**config.mk**
```make
export PLATFORM = ihp-sg13g2
export DESIGN_NAME = mc_core_param
export DESIGN_NICKNAME = d
export VERILOG_FILES = /design/src/rtl/mc_core_param.sv
export SDC_FILE = /design/constraint.sdc
export NUM_CORES = 1
export LEC_CHECK = 0
export CAP_MARGIN = 20
export CORE_MARGIN = 24
export CORE_UTILIZATION = 53
export DETAILED_ROUTE_END_ITERATION = 10
export DONT_BUFFER_PORTS = 1
export PLACE_DENSITY = 0.75
export SYNTH_ARGS = -nofsm -noshare
export SYNTH_HDL_FRONTEND = slang
export SYNTH_SLANG_ARGS = --single-unit
```
**constraint.sdc**
```tcl
create_clock -name clk -period 3.2 [get_ports clk]
set_clock_uncertainty 0.2 [all_clocks]
set_input_delay 0.64 -clock clk [delete_from_list [all_inputs] [get_ports clk]]
set_output_delay 0.64 -clock clk [all_outputs]
set_load 0.02 [all_outputs]
```
**src/rtl/mc_core_param.sv**
```systemverilog
// Parametrised multi-cycle core for the 9-bit ISA: 4-entry register file, EXT prefix, req/ack data memory.
// Define CORE_PERF_CNT_EN to add the cyc_cnt/instr_cnt performance counters.
module mc_core_param #(
    parameter int DW  = 8,
    parameter int PCW = 8,
    parameter int AW  = 8
) (
    input  logic           clk,
    input  logic           reset,
    input  logic           start,
    input  logic [8:0]     instr,
    input  logic [PCW-1:0] pc,
    input  logic [DW-1:0]  ext_data,
    output logic           mem_req,
    output logic           mem_we,
    output logic [AW-1:0]  mem_addr,
    output logic [DW-1:0]  mem_wdata,
    input  logic [DW-1:0]  mem_rdata,
    input  logic           mem_ack,
    output logic           pc_load,
    output logic [PCW-1:0] pc_target,
    output logic           carry,
    output logic           done,
    output logic [1:0]     state_out
`ifdef CORE_PERF_CNT_EN
    ,
    output logic [31:0]    cyc_cnt,
    output logic [31:0]    instr_cnt
`endif
);

    typedef enum logic [1:0] {
        S_FETCH   = 2'd0,
        S_EXECUTE = 2'd1,
        S_MEM     = 2'd2,
        S_HALTED  = 2'd3
    } state_t;

    localparam logic [3:0] OP_ADD  = 4'h0;
    localparam logic [3:0] OP_SUB  = 4'h1;
    localparam logic [3:0] OP_AND  = 4'h2;
    localparam logic [3:0] OP_OR   = 4'h3;
    localparam logic [3:0] OP_XOR  = 4'h4;
    localparam logic [3:0] OP_SHL  = 4'h5;
    localparam logic [3:0] OP_LDI  = 4'h6;
    localparam logic [3:0] OP_ADDI = 4'h7;
    localparam logic [3:0] OP_LD   = 4'h8;
    localparam logic [3:0] OP_ST   = 4'h9;
    localparam logic [3:0] OP_BNE  = 4'hA;
    localparam logic [3:0] OP_BEQ  = 4'hB;
    localparam logic [3:0] OP_J    = 4'hC;
    localparam logic [3:0] OP_HALT = 4'hD;
    localparam logic [3:0] OP_EXT  = 4'hE;

    state_t state, state_nxt;

    logic [3:0][DW-1:0] regs;
    logic               ext_pending;
    logic [1:0]         ext_rd;
    logic [DW-1:0]      ext_val;
    logic [1:0]         mem_rd;
    logic [1:0]         mem_rs;
    logic               mem_is_st;

    logic [3:0]     opcode;
    logic [1:0]     rd;
    logic [1:0]     rs;
    logic [2:0]     imm3;
    logic [4:0]     off5;
    logic [DW-1:0]  rd_val;
    logic [DW-1:0]  rs_val;
    logic [DW:0]    sum_full;
    logic [DW:0]    diff_full;
    logic [DW-1:0]  addi_val;
    logic [PCW-1:0] br_target;

    logic           rf_we;
    logic [1:0]     rf_wsel;
    logic [DW-1:0]  rf_wdata;
    logic           carry_we;
    logic           carry_nxt;
    logic           pc_load_nxt;
    logic [PCW-1:0] pc_target_nxt;
    logic           ext_set;
    logic           ext_clr;
    logic           done_set;
    logic           mem_latch;

    assign opcode    = instr[8:5];
    assign rd        = instr[4:3];
    assign rs        = instr[2:1];
    assign imm3      = instr[2:0];
    assign off5      = instr[4:0];
    assign rd_val    = regs[rd];
    assign rs_val    = regs[rs];
    assign sum_full  = {1'b0, rd_val} + {1'b0, rs_val};
    assign diff_full = {1'b0, rd_val} - {1'b0, rs_val};
    assign addi_val  = rs_val + {{(DW-3){imm3[2]}}, imm3};
    assign br_target = pc + {{(PCW-5){off5[4]}}, off5};

    always_ff @(posedge clk or posedge reset) begin
        if (reset) begin
            state <= S_FETCH;
        end else begin
            state <= state_nxt;
        end
    end

    // Decode and sequencing; every architectural update is requested here and applied below.
    always_comb begin
        state_nxt     = state;
        rf_we         = 1'b0;
        rf_wsel       = rd;
        rf_wdata      = '0;
        carry_we      = 1'b0;
        carry_nxt     = carry;
        pc_load_nxt   = 1'b0;
        pc_target_nxt = '0;
        ext_set       = 1'b0;
        ext_clr       = 1'b0;
        done_set      = 1'b0;
        mem_latch     = 1'b0;
        case (state)
            S_FETCH: begin
                if (!start) begin
                    state_nxt = S_EXECUTE;
                end
            end
            S_EXECUTE: begin
                state_nxt = S_FETCH;
                case (opcode)
                    OP_ADD: begin
                        rf_we     = 1'b1;
                        rf_wdata  = sum_full[DW-1:0];
                        carry_we  = 1'b1;
                        carry_nxt = sum_full[DW];
                    end
                    OP_SUB: begin
                        rf_we     = 1'b1;
                        rf_wdata  = diff_full[DW-1:0];
                        carry_we  = 1'b1;
                        carry_nxt = diff_full[DW];
                    end
                    OP_AND: begin
                        rf_we    = 1'b1;
                        rf_wdata = rd_val & rs_val;
                    end
                    OP_OR: begin
                        rf_we    = 1'b1;
                        rf_wdata = rd_val | rs_val;
                    end
                    OP_XOR: begin
                        rf_we    = 1'b1;
                        rf_wdata = rd_val ^ rs_val;
                    end
                    OP_SHL: begin
                        rf_we     = 1'b1;
                        rf_wdata  = {rd_val[DW-2:0], 1'b0};
                        carry_we  = 1'b1;
                        carry_nxt = rd_val[DW-1];
                    end
                    OP_LDI: begin
                        rf_we = 1'b1;
                        // A pending EXT only applies to the LDI naming the same register.
                        if (ext_pending && (ext_rd == rd)) begin
                            rf_wdata = ext_val;
                            ext_clr  = 1'b1;
                        end else begin
                            rf_wdata = {{(DW-3){1'b0}}, imm3};
                        end
                    end
                    OP_ADDI: begin
                        rf_we    = 1'b1;
                        rf_wdata = addi_val;
                    end
                    OP_LD, OP_ST: begin
                        mem_latch = 1'b1;
                        state_nxt = S_MEM;
                    end
                    OP_BNE: begin
                        if (rs_val != '0) begin
                            pc_load_nxt   = 1'b1;
                            pc_target_nxt = br_target;
                        end
                    end
                    OP_BEQ: begin
                        if (rs_val == '0) begin
                            pc_load_nxt   = 1'b1;
                            pc_target_nxt = br_target;
                        end
                    end
                    OP_J: begin
                        pc_load_nxt   = 1'b1;
                        pc_target_nxt = {{(PCW-5){1'b0}}, off5};
                    end
                    OP_HALT: begin
                        done_set  = 1'b1;
                        state_nxt = S_HALTED;
                    end
                    OP_EXT: begin
                        ext_set = 1'b1;
                    end
                    default: begin
                    end
                endcase
            end
            S_MEM: begin
                if (mem_ack) begin
                    state_nxt = S_FETCH;
                    if (!mem_is_st) begin
                        rf_we    = 1'b1;
                        rf_wsel  = mem_rd;
                        rf_wdata = mem_rdata;
                    end
                end
            end
            default: begin
            end
        endcase
    end

    always_ff @(posedge clk or posedge reset) begin
        if (reset) begin
            regs <= '0;
        end else if (rf_we) begin
            regs[rf_wsel] <= rf_wdata;
        end
    end

    // Register indices are captured at LD/ST issue so address and write data hold through wait states.
    always_ff @(posedge clk or posedge reset) begin
        if (reset) begin
            carry       <= 1'b0;
            done        <= 1'b0;
            ext_pending <= 1'b0;
            ext_rd      <= '0;
            ext_val     <= '0;
            pc_load     <= 1'b0;
            pc_target   <= '0;
            mem_rd      <= '0;
            mem_rs      <= '0;
            mem_is_st   <= 1'b0;
        end else begin
            pc_load   <= pc_load_nxt;
            pc_target <= pc_target_nxt;
            if (carry_we) begin
                carry <= carry_nxt;
            end
            if (done_set) begin
                done <= 1'b1;
            end
            if (ext_set) begin
                ext_pending <= 1'b1;
                ext_rd      <= rd;
                ext_val     <= ext_data;
            end else if (ext_clr) begin
                ext_pending <= 1'b0;
            end
            if (mem_latch) begin
                mem_rd    <= rd;
                mem_rs    <= rs;
                mem_is_st <= (opcode == OP_ST);
            end
        end
    end

    assign state_out = state;
    assign mem_req   = (state == S_MEM);
    assign mem_we    = mem_req && mem_is_st;
    assign mem_addr  = regs[mem_rs][AW-1:0];
    assign mem_wdata = regs[mem_rd];

`ifdef CORE_PERF_CNT_EN
    always_ff @(posedge clk or posedge reset) begin
        if (reset) begin
            cyc_cnt   <= '0;
            instr_cnt <= '0;
        end else if (!done) begin
            if (cyc_cnt != 32'hFFFF_FFFF) begin
                cyc_cnt <= cyc_cnt + 32'd1;
            end
            if (state == S_EXECUTE) begin
                instr_cnt <= instr_cnt + 32'd1;
            end
        end
    end
`endif

endmodule
```
**ihp-sg13g2_excerpts/config.mk**
```make
# From ihp-sg13g2/config.mk (excerpt)
# A value set with ?= is a default, which the design's own settings replace.
export DONT_USE_CELLS += \
sg13g2_lgcp_1 \
sg13g2_sighold \
sg13g2_slgcp_1 \
sg13g2_dfrbp_2
export MIN_ROUTING_LAYER    ?= Metal2
export MAX_ROUTING_LAYER    ?= Metal5
```
**ihp-sg13g2_excerpts/tech.lef**
```lef
# From ihp-sg13g2/lef/sg13g2_tech.lef (excerpt)
LAYER Metal2
  TYPE ROUTING ;
  DIRECTION VERTICAL ;
  PITCH 0.48 ;
  WIDTH 0.20 ;
END Metal2
LAYER Metal3
  TYPE ROUTING ;
  DIRECTION HORIZONTAL ;
  PITCH 0.42 ;
  WIDTH 0.20 ;
END Metal3
LAYER Metal4
  TYPE ROUTING ;
  DIRECTION VERTICAL ;
  PITCH 0.48 ;
  WIDTH 0.20 ;
END Metal4
LAYER Metal5
  TYPE ROUTING ;
  DIRECTION HORIZONTAL ;
  PITCH 0.42 ;
  WIDTH 0.20 ;
END Metal5
# From ihp-sg13g2/lef/sg13g2_stdcell.lef (excerpt)
SITE CoreSite
  CLASS CORE ;
  SIZE 0.48 BY 3.78 ;
END CoreSite
```
**ihp-sg13g2_excerpts/setRC.tcl**
```tcl
# From ihp-sg13g2/setRC.tcl (excerpt)
# Resistance in kohm and capacitance in pF, per um of wire. Final timing uses extracted values instead.
set_layer_rc -layer Metal2 -resistance 2.53519E-03 -capacitance 1.69121E-04
set_layer_rc -layer Metal3 -resistance 1.54329E-03 -capacitance 1.82832E-04
set_layer_rc -layer Metal4 -resistance 6.31424E-04 -capacitance 1.66454E-04
set_layer_rc -layer Metal5 -resistance 6.84051E-04 -capacitance 8.57431E-05
set_wire_rc -signal -resistance 2.07259E-03 -capacitance 1.73072E-04
set_wire_rc -clock -resistance 2.48603E-03 -capacitance 1.44812E-04
```
**ihp-sg13g2_excerpts/cells.lib**
```liberty
/* Excerpt of the cell library that the flow read, with its values unchanged. Cells: for some kinds
   of gate, the type with the most instances after synthesis of run 1. It also covers part of the
   worst setup path after synthesis of run 1. Some of that path's arcs have their delay table, with
   only the index points near the path's slews and loads. Of an arc's conditions, only those that
   set its delay on the path are kept. Other cells, attributes and tables are omitted. */
/* ihp-sg13g2/lib/sg13g2_stdcell_typ_1p20V_25C.lib */
library (sg13g2_stdcell_typ_1p20V_25C) {
  delay_model : table_lookup;
  capacitive_load_unit (1,pf);
  leakage_power_unit : "1pW";
  time_unit : "1ns";
  voltage_unit : "1V";
  input_threshold_pct_fall : 50;
  input_threshold_pct_rise : 50;
  nom_temperature : 25;
  nom_voltage : 1.2;
  output_threshold_pct_fall : 50;
  output_threshold_pct_rise : 50;
  slew_lower_threshold_pct_fall : 20;
  slew_lower_threshold_pct_rise : 20;
  slew_upper_threshold_pct_fall : 80;
  slew_upper_threshold_pct_rise : 80;
  operating_conditions (sg13g2_stdcell_typ_1p20V_25C) {
    process : 1;
    temperature : 25;
    voltage : 1.2;
  }
  lu_table_template (TIMING_DELAY_7x7ds1) {
    variable_1 : input_net_transition;
    variable_2 : total_output_net_capacitance;
  }
  cell (sg13g2_buf_2) {
    area : 9.072;
    pin (X) {
      direction : "output";
      function : "A";
      timing () {
        related_pin : "A";
        timing_sense : positive_unate;
        timing_type : combinational;
        cell_fall (TIMING_DELAY_7x7ds1) {
          index_1 ("0.0186, 0.0966");
          index_2 ("0.001, 0.0468");
          values ( \
            "0.0610477, 0.122568", \
            "0.0973287, 0.160149" \
          );
        }
      }
    }
    pin (A) {
      direction : "input";
      capacitance : 0.00261926;
    }
  }
  cell (sg13g2_dfrbpq_1) {
    area : 48.9888;
    cell_leakage_power : 510.516;
    pin (Q) {
      direction : "output";
      function : "IQ";
    }
    pin (CLK) {
      direction : "input";
      capacitance : 0.00276968;
    }
    pin (D) {
      direction : "input";
      capacitance : 0.00141962;
    }
    pin (RESET_B) {
      direction : "input";
      capacitance : 0.00508666;
    }
    ff (IQ,IQN) {
      clear : "RESET_B'";
      clocked_on : "CLK";
      next_state : "D";
    }
  }
  cell (sg13g2_mux2_1) {
    area : 18.144;
    cell_leakage_power : 246.339;
    pin (X) {
      direction : "output";
      function : "(!S*A0)+(S*A1)";
      timing () {
        related_pin : "S";
        timing_sense : negative_unate;
        timing_type : combinational;
        when : "(A0 * !A1)";
        cell_fall (TIMING_DELAY_7x7ds1) {
          index_1 ("0.0186, 0.0966");
          index_2 ("0.001, 0.0234, 0.039");
          values ( \
            "0.138607, 0.204684, 0.240811", \
            "0.171992, 0.237997, 0.274246" \
          );
        }
      }
    }
    pin (A0) {
      direction : "input";
      capacitance : 0.00278055;
    }
    pin (A1) {
      direction : "input";
      capacitance : 0.00288461;
    }
    pin (S) {
      direction : "input";
      capacitance : 0.00505031;
    }
  }
  cell (sg13g2_nand2_1) {
    area : 7.2576;
    cell_leakage_power : 81.2456;
    pin (Y) {
      direction : "output";
      function : "!(A*B)";
      timing () {
        related_pin : "A";
        timing_sense : negative_unate;
        timing_type : combinational;
        cell_rise (TIMING_DELAY_7x7ds1) {
          index_1 ("0.0966, 0.174, 0.3294");
          index_2 ("0.001, 0.0234, 0.039");
          values ( \
            "0.0437056, 0.129513, 0.174291", \
            "0.0541793, 0.163308, 0.213434", \
            "0.0673349, 0.215685, 0.278617" \
          );
        }
      }
    }
    pin (A) {
      direction : "input";
      capacitance : 0.00288593;
    }
    pin (B) {
      direction : "input";
      capacitance : 0.00297812;
    }
  }
  cell (sg13g2_o21ai_1) {
    area : 9.072;
    cell_leakage_power : 126.64;
    pin (Y) {
      direction : "output";
      function : "!((A1+A2)*B1)";
      timing () {
        related_pin : "A1";
        timing_sense : negative_unate;
        timing_type : combinational;
        cell_fall (TIMING_DELAY_7x7ds1) {
          index_1 ("0.0186, 0.0966, 0.174, 0.3294");
          index_2 ("0.001, 0.0234, 0.039");
          values ( \
            "0.0463427, 0.141384, 0.206096", \
            "0.0732122, 0.176555, 0.241735", \
            "0.089886, 0.206298, 0.274053", \
            "0.11147, 0.254549, 0.329951" \
          );
        }
      }
    }
    pin (A1) {
      direction : "input";
      capacitance : 0.00337155;
    }
    pin (A2) {
      direction : "input";
      capacitance : 0.0033406;
    }
    pin (B1) {
      direction : "input";
      capacitance : 0.00320963;
    }
  }
}
```
* Word level (Yosys, flattened, before mapping) *
Cells that the tools add are included.

cells by class
  add/sub/neg operators = 4
  $mul = 0
  div/mod/pow operators = 0
  magnitude comparators = 6
  eq/ne operators = 19
  shift operators = 0
  mux-type cells = 49
  bitwise logic cells = 3
  reduce and logical (&&, ||, !) cells = 15

operators with widths
  kind                  count
  $mux W8               11
  $bmux W8 S2           4
  $pmux W8 S8           1
  $bwmux W32            1
  $eq A4 B4 Y1 const B  7
  $pmux W8 S3           1
  $mux W1               19
  $add A8 B8 Y8         2
  $demux W8 S2          1
  $eq A4 B3 Y1 const B  4
  $pmux W8 S2           1
  $lt A2 B3 Y1 const B  5
  $mux W2               5
  $add A8 B8 Y9         1
  $sub A8 B8 Y9         1
  $and A8 B8 Y8         1
  $eq A4 B2 Y1 const B  2
  $logic_not A8 Y1      1
  $or A8 B8 Y8          1
  $reduce_bool A8 Y1    1
  $reduce_or A8 Y1      1
  $xor A8 B8 Y8         1
  $pmux W1 S3           2
  $pmux W2 S3           1
  other kinds (17)      21

storage, ports and cells
  register bits after elaboration = 61
  bits in latches = 0
  bits in writable memories = 0
  bits in read-only memories = 0
  input bits = 37
  word-level logic and storage cells = 111
  memories kept = 0

* Logic depth before layout (Yosys ltp) *
Gate-level depths: netlist of run 1.

  depth after elaboration = 8
  mapped depth = 13

* Least setup slack after synthesis of run 1 *
Ideal clock, no wire load.

  path kind = input to register
  start = input instr[1]
  end = register regs[15] (netlist bit)
  library setup time = 131 ps
  arrival = 2,143 ps
  path slack = 726 ps
  stages on the path = 11
  cell sequence = buf_8 -> mux4_1 -> buf_2 -> inv_1 -> o21ai_1 -> a221oi_1 -> nand4_1 -> nand2_1 -> mux2_1 -> a221oi_1 -> o21ai_1

on the way
  word-level cells in the longest chain between the ends = 6

ends and longest elaborated chain
  what                                         RTL line  text
  start, declared                              11        input logic [8:0] instr,
  $bmux W8 S2                                  95        assign rs_val = regs[rs];
  $mux W8 (not written as such)                95
  $add A8 B8 Y8, or another cell as far along  98        assign addi_val = rs_val + {{(DW-3){imm3[2]}}, imm3};
  $pmux W8 S8 *                                131       case (opcode)
  $pmux W8 S2 *                                123       case (state)
  $bwmux W32 *                                 226       regs[rf_wsel] <= rf_wdata;
  end signal, assigned by index                226
  end, declared                                57        logic [3:0][DW-1:0] regs;

Every way passes the cells marked *; elsewhere a longest branch is shown, timed or not. The select of a mux whose other input is x is not followed.
A chain may end at the register's enable or synchronous reset.

* Worst setup path after layout of run 1 *
  start = input instr[1]
  end = register regs[23] (netlist bit)

Same word-level chain as after synthesis.

* The excerpt's cells in the synthesized netlist of run 1 *
cells by type
  library cell                   count  total area (µm²)
  nand2_1                        69     500.8
  dfrbpq_1                       61     2,988.3
  o21ai_1                        60     544.3
  mux2_1                         51     925.3
  buf_2                          15     136.1
  types not in the excerpt (28)  349    4,464.6
  total                          605    9,559.5

* Slew, load and delay along the worst setup path after synthesis of run 1 *
Ideal clock, no wire load.

launch
  path kind = input to register
  arrival at the input port = 0.6400 ns

arcs
  library cell  timing arc  transitions  input slew (ns)  fanout  output load (pF)  cell delay (ns)
  buf_8         A->X        rise->rise   0.0000           6       0.0461            0.0644
  mux4_1        S0->X       rise->fall   0.0354           1       0.0026            0.2091
  buf_2         A->X        fall->fall   0.0372           7       0.0220            0.0981
  inv_1         A->Y        fall->rise   0.0466           5       0.0158            0.0755
  o21ai_1       A1->Y       rise->fall   0.0752           3       0.0084            0.0992
  a221oi_1      B2->Y       fall->rise   0.0738           3       0.0088            0.1979
  nand4_1       A->Y        rise->fall   0.1798           3       0.0084            0.1698
  nand2_1       A->Y        fall->rise   0.1489           2       0.0080            0.0827
  mux2_1        S->X        rise->fall   0.0663           1       0.0030            0.1648
  a221oi_1      A2->Y       fall->rise   0.0362           4       0.0139            0.2402
  o21ai_1       A1->Y       rise->fall   0.2408           1       0.0014            0.1016

end of the path
  arrival = 2.1432 ns
  data required time = 2.8694 ns
  path slack = 0.7262 ns

==> results.txt, run 1 <==
WHS Endpoint: ext_val[6]
clock buffer depth: 2
DR WL/cell: 35.8 um
Layout fillers: 914
GRT Total Usage: 8.63%
post-CTS setup buffers: 0
mapped cell area: 9560 um2
worst path required time: 3.20 ns
synth unique cells: 33
yosys synthesis warning count: 1
area of the core: 17,200 um2
global route total overflow: 0
setup slack after layout: 0.712 ns
Hold Crit Depth: 1
Clock transition at path regs: 0.03 ns
cells after synthesis: 605
Worst R2R Setup Slack: 0.75 ns
I/O pins: 68
# resized after CTS: 0
CP startpoint kind: primary input
share of cells above drive strength 1: 3.35%
Slew Limit Fails: 0
GP Congestion: 0.517
worst hold path class: reg -> reg
CTS Root Buffer Type: buf_4
Fmax achieved: 0.402 GHz
setup TNS: 0 ns
chip width: 182 um
worst slew pin tran: 0.647 ns
MaxCap Viol Count: 0
Worst Min Path Start: ext_val[6]
CTS tree: built
vias: 4,698
reg-to-reg endpoint: regs[23]
Hold Violations, Final: 0
Port Buffer Count: 0
first drt pass iteration count: 4
drt first-iter violations: 470
failing checks: fanout limit
crit path DAT: 2.49 ns
Total Wirelength: 21.4 mm
final-report setup violation count: 0
Initial Util: 55.5%
CP Class: in -> reg
Post-DP HPWL: 16.9 mm
Power Dens Cells: 396 nW/um2
Row Count: 34
Reg2Reg Launch Point: regs[26]
Die Span Y: 182 um
total power: 3.81 mW
Hold Buf Count CTS: 0
top_reg_cell synth: dfrbpq_1
Tmin final: 2.49 ns
Setup WS pre-CTS: 0.414 ns
largest fanout on the critical path: 24
max-fanout violation count: 1
share of the yosys chip area belonging to registers: 31.3%
number of well taps: 0
worst r2r path cells: 9
vias in the first global route: 4,410
Finished Core Util: 55.9%
number of buffers created by CTS: 17
LEAKAGE: 524 nW
CP endpoint kind: flop
clock sinks: 61
area of the die: 33,200 um2
fin crit share: 77.7%
final net count: 633
residual DRC count: 0
Avg Inst Size Synth: 15.8 um2
Mapped Nets: 642
first-pass GRT wire length: 32.4 mm
Worst IR Drop VDD: 4650 uV
largest net degree at the start of global routing: 33
initial antenna violation count: 0
worst skew pair latency: 0.33 ns
Area Growth Syn to Fin: 0.664%
outcome: complete, but fails checks
H-tree levels: 4
antenna violation net count after detailed routing: 0
Inserted Diodes: 0
vias per inst: 7.87
RSZ-0062 raised after global routing: no
post-synthesis register bit count: 61
worst rel slew slack: 74.2%
cells in the final DEF (no fill, tap or decap), types with 16 or more instances in the layout:
| master | instances |
|---|---|
| buf_1 | 31 |
| o21ai_1 | 60 |
| nor2_1 | 35 |
| nand2b_1 | 18 |
| a21o_1 | 16 |
| nand3_1 | 16 |
| xnor2_1 | 16 |
| dfrbpq_1 | 61 |
| a21oi_1 | 26 |
| buf_8 | 16 |
| mux4_1 | 37 |
| nand2_1 | 69 |
| inv_1 | 37 |
| mux2_1 | 51 |
| a22oi_1 | 16 |
per-layer routing:
metal   up-vias  routed length [um]  track usage (%)
Metal1     2216                   -                -
Metal2     2226               10600             22.1
Metal3      244                9210             13.1
Metal4       12                1500            0.255
Metal5        -                  86                0
sequential cells by signal (all words and copies together), names as in the netlist:
register,count
done,1
regs,32
pc_target,8
state_out,2
ext_rd,2
pc_load,1
mem_is_st,1
ext_val,8
mem_rd,2
mem_rs,2
carry,1
ext_pending,1
cells in the mapped netlist (2+ instances only):
library cell | number | share of area [%]
dfrbpq_1 | 61 | 31
and2_1 | 15 | 1.4
nand3_1 | 16 | 1.5
a21o_1 | 16 | 2.1
xnor2_1 | 16 | 2.4
nand2b_1 | 18 | 1.7
inv_1 | 34 | 1.9
and4_1 | 2 | 0.30
o21ai_1 | 60 | 5.7
buf_2 | 15 | 1.4
and3_1 | 4 | 0.53
buf_1 | 40 | 3.0
mux4_1 | 37 | 15
nor4_1 | 5 | 0.57
a21oi_1 | 26 | 2.5
or2_1 | 9 | 0.85
nor2_1 | 35 | 2.7
a22oi_1 | 16 | 1.8
or4_1 | 2 | 0.30
nand4_1 | 4 | 0.46
nand2_1 | 69 | 5.2
nor2b_1 | 6 | 0.57
nand3b_1 | 3 | 0.40
xor2_1 | 9 | 1.4
mux2_1 | 51 | 9.7
buf_8 | 2 | 0.49
nor3_1 | 13 | 1.2
a221oi_1 | 15 | 2.3
buf_16 | 2 | 0.95
logic make-up (layout without fill, tap and decap cells):
| group | count (synthesis) | count (layout) | share of synthesized area, % |
|---|---|---|---|
| muxes | 88 | 88 | 24.4 |
| xor gates and xnor gates | 25 | 25 | 3.80 |
| and+or+nand+nor | 203 | 203 | 18.1 |
| buffers and inverters | 95 | 87 | 8.07 |
| AOI/OAI and AO/OA | 133 | 133 | 14.4 |
| DFF | 61 | 61 | 31.3 |
per-stage QoR:
stage          hold slack, ns  instances  instance area (um2)
2_1_floorplan          0.0906        605                 9560
3_3_place_gp            0.108        577                 9220
3_5_place_dp            0.115        577                 9220
4_1_cts                 0.126        597                 9620
5_1_grt                 0.133        597                 9620
6_report                0.123        597                 9620
worst max-delay path by stage:
| stage | from | to | slack, ns | cells after the start |
|---|---|---|---|---|
| floorplan | instr[1] | regs[15] | 0.73 | 11 |
| global placement | instr[1] | regs[23] | 0.50 | 9 |
| detailed placement | instr[1] | regs[15] | 0.41 | 9 |
| CTS | instr[1] | regs[15] | 0.76 | 9 |
| global route | instr[1] | regs[23] | 0.57 | 9 |
| finish | instr[1] | regs[23] | 0.71 | 9 |
report_power, final:
| part | total (mW) | internal [mW] | switching (mW) |
|---|---|---|---|
| Combinational | 1.54 | 0.775 | 0.766 |
| Clock | 0.599 | 0.379 | 0.220 |
| Sequential | 1.67 | 1.41 | 0.259 |
| Total | 3.81 | 2.56 | 1.25 |
cell type report:
type                    count  area, um2  area share [%]
multi-input cells         449       5800            60.3
clock inverters             3       16.3           0.170
inverters                  35        192            2.00
repair buffers             32        234            2.43
flip-flops and latches     61       2990            31.1
clock buffers              17        392            4.07
critical path, cell delays in order:
cell,delay [ns]
mux4_1,0.28
inv_1,0.13
o21ai_1,0.13
a221oi_1,0.28
nand4_1,0.24
nand2_1,0.11
mux2_1,0.18
a221oi_1,0.36
o21ai_1,0.13
No activity file was read; power rests on OpenSTA's default activity.
==> run 2: changes to the inputs <==
==> constraint.sdc (replaced) <==
create_clock -name clk -period 2.5 [get_ports clk]
set_clock_uncertainty 0.2 [all_clocks]
set_input_delay 0.5 -clock clk [delete_from_list [all_inputs] [get_ports clk]]
set_output_delay 0.5 -clock clk [all_outputs]
set_load 0.02 [all_outputs]
==> run 2 against run 1 <==
Net effect:
- the flow still finishes with violations (fanout limit)
- register-to-register slack worse by 0.55 ns
- critical path depth is 1 higher
- clock-buffer cell count unchanged
- core utilization rose by 0.66 points
- total power rose by 29%
- combinational power is 31% higher
- critical endpoint is now regs[7]
==> results.txt, run 2 (synthesis results as in run 1) <==
outcome: complete, but fails checks
failing checks: fanout limit
post-route insts no fill: 613 (+2.7%)
number of well taps: 0 (unchanged)
area of the die: 33,200 um2 (unchanged)
final net count: 649 (+2.5%)
worst slew pin tran: 0.406 ns (-0.241 ns)
GP Congestion: 0.529 (+2.2%)
Metal2 wire length: 10.4 mm (-2.1%)
Area Growth Syn to Fin: 1.86%
Initial Util: 55.5% (unchanged)
Largest register FFs: 32 (unchanged)
worst path required time: 2.51 ns (-0.69 ns)
WHS Endpoint: pc_target[4]
Row Count: 34 (unchanged)
Worst R2R Setup Slack: 0.20 ns (-0.55 ns)
clock buffer depth: 2 (unchanged)
CTS tree: built
first drt pass iteration count: 5 (+1)
DR WL/cell: 34.7 um (-3.1%)
CP endpoint kind: flop
setup slack after layout: 0.202 ns (-0.510 ns)
global route total overflow: 0 (unchanged)
placed cell count: 593 (+2.8%)
Largest regs: regs x32, ext_val x8, pc_target x8
placed cell areas: 9330 um2 (+1.2%)
share of cells above drive strength 1: 3.10% (-0.25 points)
vias per inst: 7.65 (-2.8%)
vias in the first global route: 4,597 (+4.2%)
most frequent cells in the layout: 69 x nand2_1, 61 x dfrbpq_1, 60 x o21ai_1
reg-to-reg endpoint: regs[7]
CTS Root Buffer Type: buf_4
Clock transition at path regs: 0.03 ns (about the same)
Worst IR Drop VDD: 3790 uV (-18%)
chip width: 182 um (unchanged)
vias: 4,691 (-0.15%)
worst skew pair latency: 0.33 ns (about the same)
Hold Buf Count CTS: 0 (unchanged)
worst hold path class: in -> reg
DR WL Metal4: 1.52 mm (+1.3%)
worst rel slew slack: 83.8% (+9.6 points)
worst r2r path cells: 10 (+1)
Inserted Diodes: 0 (unchanged)
Fmax achieved: 0.435 GHz
area of the core: 17,200 um2 (unchanged)
final-report setup violation count: 0 (unchanged)
CP startpoint kind: flop
Reg2Reg Launch Point: regs[18]
clock sinks: 61 (unchanged)
most flop-heavy register: regs
largest fanout on the critical path: 8 (-67%)
Hold Violations, Final: 0 (unchanged)
initial antenna violation count: 0 (unchanged)
antenna violation net count after detailed routing: 0 (unchanged)
first-pass GRT wire length: 32.5 mm (+0.24%)
residual DRC count: 0 (unchanged)
Power Dens Cells: 505 nW/um2 (+28%)
Total Wirelength: 21.3 mm (-0.51%)
Hold Crit Depth: 1 (unchanged)
I/O pins: 68 (unchanged)
MaxCap Viol Count: 0 (unchanged)
H-tree levels: 4 (unchanged)
post-CTS setup buffers: 0 (unchanged)
drt first-iter violations: 463 (-1.5%)
Finished Core Util: 56.6% (+0.66 points)
Post-DP HPWL: 17.0 mm (+0.74%)
commonest non-fill, non-tap cell in the layout: nand2_1
CP Class: reg -> reg
setup TNS: 0 ns (unchanged)
Worst Min Path Start: instr[4]
Slew Limit Fails: 0 (unchanged)
Tmin final: 2.30 ns
LEAKAGE: 516 nW (-1.6%)
Setup WS pre-CTS: 0.0147 ns (-0.399 ns)
number of buffers created by CTS: 17 (unchanged)
fin area: 9740 um2 (+1.2%)
wire length on Metal3: 9.32 mm (+1.2%)
# resized after CTS: 0 (unchanged)
fin crit share: 91.9%
largest net degree at the start of global routing: 33 (unchanged)
max-fanout violation count: 1 (unchanged)
GRT Total Usage: 8.62% (-0.0088 points)
crit path DAT: 2.31 ns (-0.18 ns)
Die Span Y: 182 um (unchanged)
RSZ-0062 raised after global routing: no
Port Buffer Count: 0 (unchanged)
==> run 2: cell count changes in the layout (fill, tap and decap cells not counted), sizes merged <==
| cell | before | now |
|---|---|---|
| buf | 49 | 65 |
==> run 2: final cells by class <==
| type | count | area [um2] |
|---|---|---|
| fillers | 929 | 7470 |
| multi-input cells | 449 | 5800 |
| flip-flops and latches | 61 | 2990 |
| clock buffers | 17 | 392 |
| repair buffers | 48 | 348 |
| inverters | 35 | 192 |
| clock inverters | 3 | 16.3 |
==> run 2: metrics by stage <==
stage / total power, mW / hold slack [ns]
floorplan: 3.72 / 0.0906
global placement: 4.08 / 0.117
detailed placement: 4.14 / 0.116
CTS: 4.91 / 0.0616
global route: 5.18 / 0.0607
finish: 4.92 / 0.0567
==> run 2: how the worst max path moves through the flow <==
stage	startpoint	endpoint	depth (start not counted)
detailed placement	instr[1]	regs[7]	10
global route	regs[26]	regs[7]	10
floorplan	instr[1]	regs[15]	11
CTS	regs[26]	regs[7]	10
finish	regs[18]	regs[7]	10
global placement	instr[1]	regs[23]	11
==> run 2: routing by layer <==
layer	share of wire [%]	track usage (%)	vias to the layer above
Metal5	0.33	0	-
Metal4	7.1	0.415	4
Metal3	44	13.5	227
Metal2	49	21.5	2206
Metal1	-	-	2254
==> run 2: power by group <==
part	internal, mW	total (mW)	switching, mW
logic	1.01	2.01	0.997
clock network	0.485	0.767	0.282
registers	1.80	2.14	0.335
total	3.30	4.92	1.61
==> run 2: worst max-delay path, stage by stage (launching register included) <==
cell and delay (ns):
dfrbpq_1 0.27, mux4_1 0.30, buf_1 0.17, nor2_1 0.08, a221oi_1 0.23, nand4_1 0.22, nand2_1 0.12, mux2_1 0.18
a221oi_1 0.15, buf_1 0.16, o21ai_1 0.08
